===== config.mk =====
export PLATFORM = asap7
export DESIGN_NAME = tournament_br_predictor
export DESIGN_NICKNAME = d
export VERILOG_FILES = /design/src/rtl/tournament_br_predictor.sv
export SDC_FILE = /design/constraint.sdc
export NUM_CORES = 2
export LEC_CHECK = 0
export ABC_AREA = 1
export BUFFER_PORTS_ARGS = -buffer_cell BUFx2_ASAP7_75t_R
export CORE_ASPECT_RATIO = 0.5
export CORE_MARGIN = 0.75
export CORE_UTILIZATION = 60
export CORNER = WC
export DETAILED_ROUTE_END_ITERATION = 6
export PLACE_DENSITY_LB_ADDON = 0.1
export SLEW_MARGIN = 20
export SYNTH_ARGS = -nofsm -noshare
export SYNTH_HDL_FRONTEND = slang
export SYNTH_SLANG_ARGS = --single-unit

===== constraint.sdc =====
# times in ps, capacitances in fF
create_clock -name clk -period 25210 [get_ports clk]
set_input_delay 1260.5 -clock clk [delete_from_list [all_inputs] [get_ports clk]]
set_output_delay 1260.5 -clock clk [all_outputs]
set_load 1 [all_outputs]

===== src/rtl/tournament_br_predictor.sv =====
// Tournament branch predictor: gshare global PHT, two-level local predictor and
// a choice table, with saturating branch/mispredict statistics for counter readout.
module tournament_br_predictor #(
    parameter int GHR_BITS    = 8,
    parameter int LHT_LOG2    = 6,
    parameter int LHIST_BITS  = 6,
    parameter int CHOICE_LOG2 = 8,
    parameter int CTR_BITS    = 2,
    parameter int MODE        = 0
) (
    input  logic        clk,
    input  logic        rst,
    input  logic [15:0] if_pc,
    input  logic        wb_valid,
    input  logic [15:0] wb_pcplus2,
    input  logic        actual_taken,
    input  logic        stat_clear,
    output logic        pred_taken,
    output logic        gl_pred_taken,
    output logic        lc_pred_taken,
    output logic        pred_select,
    output logic [15:0] branch_count,
    output logic [15:0] mispredict_count
);

    localparam int GPHT_N = 1 << GHR_BITS;
    localparam int LPHT_N = 1 << LHIST_BITS;
    localparam int LHT_N  = 1 << LHT_LOG2;
    localparam int CHC_N  = 1 << CHOICE_LOG2;

    localparam logic [CTR_BITS-1:0] CTR_INIT = {1'b0, {(CTR_BITS-1){1'b1}}};
    localparam logic [CTR_BITS-1:0] CTR_MAX  = '1;
    localparam logic [CTR_BITS-1:0] CTR_ONE  = {{(CTR_BITS-1){1'b0}}, 1'b1};

    logic [GHR_BITS-1:0]   ghr;
    logic [CTR_BITS-1:0]   gpht [GPHT_N];
    logic [CTR_BITS-1:0]   lpht [LPHT_N];
    logic [CTR_BITS-1:0]   chc  [CHC_N];
    logic [LHIST_BITS-1:0] lht  [LHT_N];

    function automatic logic [CTR_BITS-1:0] sat_step(input logic [CTR_BITS-1:0] c,
                                                     input logic up);
        if (up)
            return (c == CTR_MAX) ? c : c + CTR_ONE;
        return (c == '0) ? c : c - CTR_ONE;
    endfunction

    function automatic logic mode_pred(input logic gl, input logic lc, input logic sel);
        case (MODE)
            0:       return sel ? gl : lc;
            1:       return gl;
            2:       return lc;
            default: return 1'b0;
        endcase
    endfunction

    function automatic logic mode_select(input logic sel);
        case (MODE)
            1:       return 1'b1;
            2:       return 1'b0;
            default: return sel;
        endcase
    endfunction

    // Fetch-side lookup: purely combinational on registered tables.
    logic [GHR_BITS-1:0]    f_gidx;
    logic [LHT_LOG2-1:0]    f_hidx;
    logic [LHIST_BITS-1:0]  f_lidx;
    logic [CHOICE_LOG2-1:0] f_cidx;
    logic                   f_sel;

    assign f_gidx        = ghr ^ if_pc[GHR_BITS:1];
    assign f_hidx        = if_pc[LHT_LOG2:1];
    assign f_lidx        = lht[f_hidx];
    assign f_cidx        = if_pc[CHOICE_LOG2:1];
    assign f_sel         = chc[f_cidx][CTR_BITS-1];
    assign gl_pred_taken = gpht[f_gidx][CTR_BITS-1];
    assign lc_pred_taken = lpht[f_lidx][CTR_BITS-1];
    assign pred_select   = mode_select(f_sel);
    assign pred_taken    = mode_pred(gl_pred_taken, lc_pred_taken, f_sel);

    // wb_valid qualifies every WB input for that cycle: no ready, no back-pressure;
    // when it is low the WB address and direction are ignored entirely.
    logic [15:0]            wb_b;
    logic [GHR_BITS-1:0]    u_gidx;
    logic [LHT_LOG2-1:0]    u_hidx;
    logic [LHIST_BITS-1:0]  u_lidx;
    logic [CHOICE_LOG2-1:0] u_cidx;
    logic                   u_gl, u_lc, u_sel, u_mis;
    logic [CTR_BITS-1:0]    g_next, l_next, c_next;

    assign wb_b   = wb_pcplus2 - 16'd2;
    assign u_gidx = ghr ^ wb_b[GHR_BITS:1];
    assign u_hidx = wb_b[LHT_LOG2:1];
    assign u_lidx = lht[u_hidx];
    assign u_cidx = wb_b[CHOICE_LOG2:1];
    assign u_gl   = gpht[u_gidx][CTR_BITS-1];
    assign u_lc   = lpht[u_lidx][CTR_BITS-1];
    assign u_sel  = chc[u_cidx][CTR_BITS-1];
    assign u_mis  = mode_pred(u_gl, u_lc, u_sel) != actual_taken;
    assign g_next = sat_step(gpht[u_gidx], actual_taken);
    assign l_next = sat_step(lpht[u_lidx], actual_taken);

    always_comb begin
        c_next = chc[u_cidx];
        if (u_gl == actual_taken && u_lc != actual_taken)
            c_next = sat_step(chc[u_cidx], 1'b1);
        else if (u_lc == actual_taken && u_gl != actual_taken)
            c_next = sat_step(chc[u_cidx], 1'b0);
    end

    always_ff @(posedge clk or posedge rst) begin
        if (rst) begin
            for (int i = 0; i < GPHT_N; i++) gpht[i] <= CTR_INIT;
        end else if (wb_valid) begin
            gpht[u_gidx] <= g_next;
        end
    end

    always_ff @(posedge clk or posedge rst) begin
        if (rst) begin
            for (int i = 0; i < LPHT_N; i++) lpht[i] <= CTR_INIT;
        end else if (wb_valid) begin
            lpht[u_lidx] <= l_next;
        end
    end

    // The choice table only trains when both components compete.
    always_ff @(posedge clk or posedge rst) begin
        if (rst) begin
            for (int i = 0; i < CHC_N; i++) chc[i] <= CTR_INIT;
        end else if (wb_valid && MODE == 0) begin
            chc[u_cidx] <= c_next;
        end
    end

    always_ff @(posedge clk or posedge rst) begin
        if (rst) begin
            ghr <= '0;
            for (int i = 0; i < LHT_N; i++) lht[i] <= '0;
        end else if (wb_valid) begin
            ghr         <= {ghr[GHR_BITS-2:0], actual_taken};
            lht[u_hidx] <= {u_lidx[LHIST_BITS-2:0], actual_taken};
        end
    end

    always_ff @(posedge clk or posedge rst) begin
        if (rst) begin
            branch_count     <= '0;
            mispredict_count <= '0;
        end else if (stat_clear) begin
            branch_count     <= '0;
            mispredict_count <= '0;
        end else if (wb_valid) begin
            if (branch_count != 16'hFFFF)
                branch_count <= branch_count + 16'd1;
            if (u_mis && mispredict_count != 16'hFFFF)
                mispredict_count <= mispredict_count + 16'd1;
        end
    end

    // Low PC bits beyond the index ranges are intentionally ignored.
    logic unused_bits;
    assign unused_bits = ^{if_pc, wb_b};

endmodule


Word level (Yosys, flattened, before mapping)
Cells that the tools add are included.
{"block": "classes", "muxes": 57, "n_bitwise": 10, "n_addsub": 9, "reduce_logical": 15, "n_eq_ne": 10, "magnitude_cmp": 12}
{"op": "$bwmux 512", "count": 2}
{"op": "$bwmux 384", "count": 1}
{"op": "$bwmux 128", "count": 1}
{"op": "$mux 16", "count": 6}
{"op": "$bmux 6 s6", "count": 2}
{"op": "$bmux 2 s8", "count": 4}
{"op": "$mux 2", "count": 27}
{"op": "$demux 6 s6", "count": 1}
{"op": "$ge 9x9->1 const B", "count": 4}
{"op": "$not 8->9", "count": 4}
{"op": "$add 16x1->16 const B", "count": 2}
{"op": "$demux 2 s8", "count": 2}
{"op": "$ne 16x16->1 const B", "count": 2}
{"op": "$mux 6", "count": 5}
{"op": "$ge 7x7->1 const B", "count": 4}
{"op": "$not 6->7", "count": 4}
{"op": "$bmux 2 s6", "count": 2}
{"op": "$lt 9x1->1 const B", "count": 2}
{"op": "$xor 8x8->8", "count": 2}
{"op": "$lt 7x1->1 const B", "count": 2}
{"op": "$demux 2 s6", "count": 1}
{"op": "$sub 9x2->9 const B", "count": 1}
{"op": "$logic_and 1x1->1", "count": 7}
{"op": "$add 2x1->2 const B", "count": 3}
{"op": "8 further kinds", "count": 22}
{"block": "totals", "inputBits": 37, "out_inout_bits": 36, "wordCells": 756, "ff_bits": 1576}

Longest topological paths before layout
{"block": "depth", "ltp_word": 15, "depth_mapped": 27, "depth_no_buf": 22}

Worst setup path before layout
OpenSTA, ideal clock, no wires.
{"block": "synth_timing", "kind": "in2out", "start": "in if_pc[2]", "end": "out pred_taken", "arrival_time_ps": 1940.7, "path_stages": 18, "setup_slack_ps": 22008.8, "n_path_buf": 4, "path_cell_list": "BUFx2 INVx1 BUFx2 BUFx2 AO21x1 AO21x1 OA211x2 OR3x1 AO21x1 AO21x1 BUFx2 INVx1 OAI21x1 AOI21x1 OAI21x1 AOI21x1 NOR2x1 OAI21x1"}
{"block": "synth_between", "elab_chain_len": 9, "word_cells_on_any_way": 18, "cone_classes": "mux: 13; bitwise: 5"}
{"element": "start, declared", "line_no": "13", "rtl": "input logic [15:0] if_pc,"}
{"element": "$not 6->7 (implied by the code)", "line_no": "74", "rtl": "assign f_lidx = lht[f_hidx];"}
{"element": "$bmux 6 s6", "line_no": "74"}
{"element": "$mux 6 (implied by the code) (2 in series)", "line_no": "74"}
{"element": "$not 6->7 (implied by the code)", "line_no": "78", "rtl": "assign lc_pred_taken = lpht[f_lidx][CTR_BITS-1];"}
{"element": "$bmux 2 s6", "line_no": "78"}
{"element": "$mux 2 (implied by the code) (2 in series)", "line_no": "78"}
{"element": "$mux 1 *", "line_no": "50", "rtl": "0: return sel ? gl : lc;"}
{"element": "end, declared", "line_no": "18", "rtl": "output logic pred_taken,"}
Mark *: on every way between the ends. The rest lies on a longest branch, timed or not. The select of a mux whose other input is x is not followed.

==> results.json <==
{
  "postcts_resize_cnt": 0,
  "routedWlPerCell_um": 3.05,
  "cts_inserted_buffers": 80,
  "grt_max_degree": 88,
  "p_leak_nw": 14400,
  "gr-usage-all-layers_pct": 17.4,
  "dieWidth_um": 71.5,
  "critPathLaunchType": "input pin",
  "number_of_global_route_vias_before_repair": 94357,
  "irDropWorstVdd_v": 0.0000912,
  "sequential_cell_area_um2": 597,
  "crit_path_top_delay_cell": "BUFx3",
  "detailed_place_hpwl_um": 24100,
  "avgSynthCellArea_um2": 0.132,
  "postCtsHoldBufs": 0,
  "fillCellCount": 13341,
  "cts_post_setup_buffers_inserted": 0,
  "final-hold-violation-count": 0,
  "route.detailed.drc": 0,
  "gp_congestion": 0.607,
  "fin_crit_ps": 3826,
  "cell_type_with_the_highest_occurrence_count_on_the_critical_path": "OAI21x1",
  "std_cell_rows": 129,
  "power_per_cell_area_nw_per_um2": 136,
  "path_clk_slew_ps": 23,
  "coreArea_um2": 2440,
  "final_layout_size_suffix_gt1_share_pct": 11.1,
  "synth_warnings": 1,
  "tightest_slew_ps": 290,
  "post-layout-total-power_w": 0.000212,
  "synth_sequential_area_ratio_pct": 40.6,
  "grt_first_pass_wirelength_um": 56800,
  "finalClockSkew_ps": 19.4,
  "fin_setup_tns_ps": 0,
  "die_area_um2": 2610,
  "m4RoutedLength_um": 6310,
  "critical_path.max_fanout": 69,
  "netlist_instances": 11136,
  "antenna_cells_inserted": 0,
  "worstPathRequired_ps": 23950,
  "worstSetupEndpointType": "output port",
  "avgViaCountPerCell": 8.57,
  "port_buffers": 56,
  "io_pins": 73,
  "crit_chain": "BUFx8 > BUFx5 > BUFx3 > BUFx5 > AO21x1 > AO21x1 > AO21x1 > OAI21x1 > AO221x1 > AO22x1 > BUFx3 > INVx1 > BUFx2 > AOI21x1 > OAI21x1 > AOI21x1 > OAI21x1 > AOI21x1 > NOR2x1 > OAI21x1 > BUFx2",
  "num_vias": 109194,
  "maxClockFrequency_ghz": 0.261,
  "critical_path.max_stage_delay_ps": 136,
  "synthArstFlopShare_pct": 100,
  "crit_buf_inv": 8,
  "m3RoutedLength_um": 19400,
  "routedLengthm2_um": 12200,
  "finalWirelength_um": 38800,
  "data_arrival_at_the_endpoint_of_the_critical_path_ps": 2566,
  "number_of_storage_elements_in_the_synthesis_netlist": 1576,
  "cts_sinks": 1576,
  "total_number_of_nets_in_the_final_design": 12327,
  "die_h_um": 36.5,
  "ctsRootBufferMaster": "BUFx16f",
  "initial_utilization_pct": 60.3,
  "max_cap_viol_count": 0,
  "first_iter_violations": 2760,
  "timing.hold.worst.class": "flop to flop",
  "drt-pass1-iter-count": 5,
  "final_antenna_net_count": 0,
  "netlist_area_um2": 1470,
  "max-slew-margin-rel_pct": 9.47,
  "multiInputGateArea_um2": 750,
  "overflow": 0,
  "design_area_um2": 1560,
  "worstSetupPathType": "input pin to output port",
  "clk-insertion-delay-late_ps": 152,
  "syn_to_final_growth_pct": 6.21,
  "setup_viol_count_final": 0,
  "post_dp_cell_area_um2": 1520,
  "cts_tree": "built",
  "synthDistinctLibCells": 38,
  "cts-root-to-sink-buffers": 3,
  "fin_crit_sh_pct": 15.2,
  "run_status": "finished, final reports clean",
  "synthFlopType": "DFFASRHQNx1",
  "rsz_0062_raised_after_global_routing": "no",
  "cts.htree.levels": 3,
  "critical-path-top-delay-family": "buffers and inverters",
  "drv_slew": 0
}
-- registers in the layout (all words and copies together), names as in the netlist --
register          count
lht                 384
chc                 512
ghr                   8
gpht                512
mispredict_count     16
branch_count         16
lpht                128
-- cell families after synthesis --
kind of cell              after synthesis  synth area share, %
AOI/OAI and AO/OA                    4219                 32.0
and+or+nand+nor                      3065                 18.7
buffers and inverters                2252                 8.48
DFF                                  1576                 40.6
xor gates and xnor gates               23                0.251
other                                   1              0.00297
-- per-stage QoR --
stage | instances | hold WS, ps | utilization (%) | setup slack (ps)
detailed placement | 12589 | 85.6 | 62.2 | 21435
global placement | 12584 | 83.5 | 62.2 | 21437
CTS | 12729 | 85.6 | 64.0 | 21431
global route | 12737 | 89.8 | 64.1 | 21369
finish | 12737 | 84.4 | 64.1 | 21384
floorplan | 12711 | 80.7 | - | 12838
-- final timing paths --
check	startpoint	to	slack [ps]	depth (start not counted)
max	if_pc[1]	pred_taken	21383	21
min	branch_count[14]	branch_count[14]	84	1
max reg2reg	ghr[0]	chc[72]	23598	23
min reg2reg	branch_count[14]	branch_count[14]	84	1
max in group asynchronous	rst	chc[326]	23019	8
min in group asynchronous	rst	gpht[165]	1164	2
-- final cells by class --
class | count | share of cell area (%)
clock inverter | 21 | 0.117
tie | 1576 | 4.41
multi-input combinational | 7307 | 47.9
tap | 389 | 0.726
timing repair buffer | 294 | 1.78
inverter | 1455 | 4.11
sequential | 1576 | 38.2
clock buffer | 119 | 2.70
-- where the power goes --
part	internal (W)	total [W]	switching, W
Sequential	0.0000635	0.0000750	0.00000804
Combinational	0.0000271	0.0000855	0.0000483
Clock	0.0000298	0.0000515	0.0000207
Total	0.000120	0.000212	0.0000771
-- routing by layer --
layer	part of all wire, %	track usage [%]	vias up
M1	-	-	37731
M2	31	42.0	61164
M3	50	36.4	9660
M4	16	4.23	605
M5	2.2	2.47	22
M6	0.036	0.0402	12
M7	0.054	0.0653	-
-- layout by cell type (no fill, tap or decap), types with 14 or more instances in the layout --
cell and instances:
AND2x2 532, BUFx10 15, AO21x1 1354, XOR2x2 16
NAND2x1 245, BUFx3 51, AO32x1 17, OAI22x1 175
AO22x1 272, AOI21x1 1377, OA21x2 291, OA22x2 19
NAND3x1 43, NOR2x1 1794, AO221x1 134, OR3x1 42
OA211x2 39, INVx1 1439, BUFx5 68, AND3x1 355
BUFx6f 14, NOR3x1 31, AOI211x1 39, DFFASRHQNx1 1576
OAI21x1 274, INVx3 17, TIEHIx1 1576, BUFx24 84
BUFx2 159, AOI22x1 221
-- Yosys cell counts, types with 2 or more instances --
library cell | count | share of area (%)
INVx1 | 1448 | 4.3
XOR2x2 | 16 | 0.17
INVx3 | 2 | 0.0099
NOR2x2 | 5 | 0.050
INVx2 | 5 | 0.020
NOR3x1 | 31 | 0.34
NAND2x2 | 6 | 0.059
OA22x2 | 19 | 0.19
AND3x1 | 355 | 2.1
OAI21x1 | 274 | 2.2
BUFx2 | 705 | 3.5
NAND2x1 | 245 | 1.5
BUFx6f | 26 | 0.26
NAND3x1 | 43 | 0.47
BUFx3 | 61 | 0.36
AND5x1 | 2 | 0.016
DFFASRHQNx1 | 1576 | 41
OA21x2 | 291 | 2.0
OA211x2 | 39 | 0.31
AO221x1 | 134 | 1.3
AOI211x1 | 39 | 0.46
AOI221x1 | 7 | 0.097
OAI22x1 | 175 | 1.7
AND4x1 | 5 | 0.035
OR3x1 | 42 | 0.25
AND2x2 | 532 | 3.2
AO21x1 | 1354 | 8.0
AOI22x1 | 221 | 2.2
AOI21x1 | 1377 | 11
AO32x1 | 17 | 0.13
OR2x2 | 3 | 0.018
NOR2x1 | 1794 | 11
BUFx4f | 5 | 0.040
AO22x1 | 272 | 2.4
XNOR2x2 | 7 | 0.076
No activity file was read; power rests on OpenSTA's default activity.
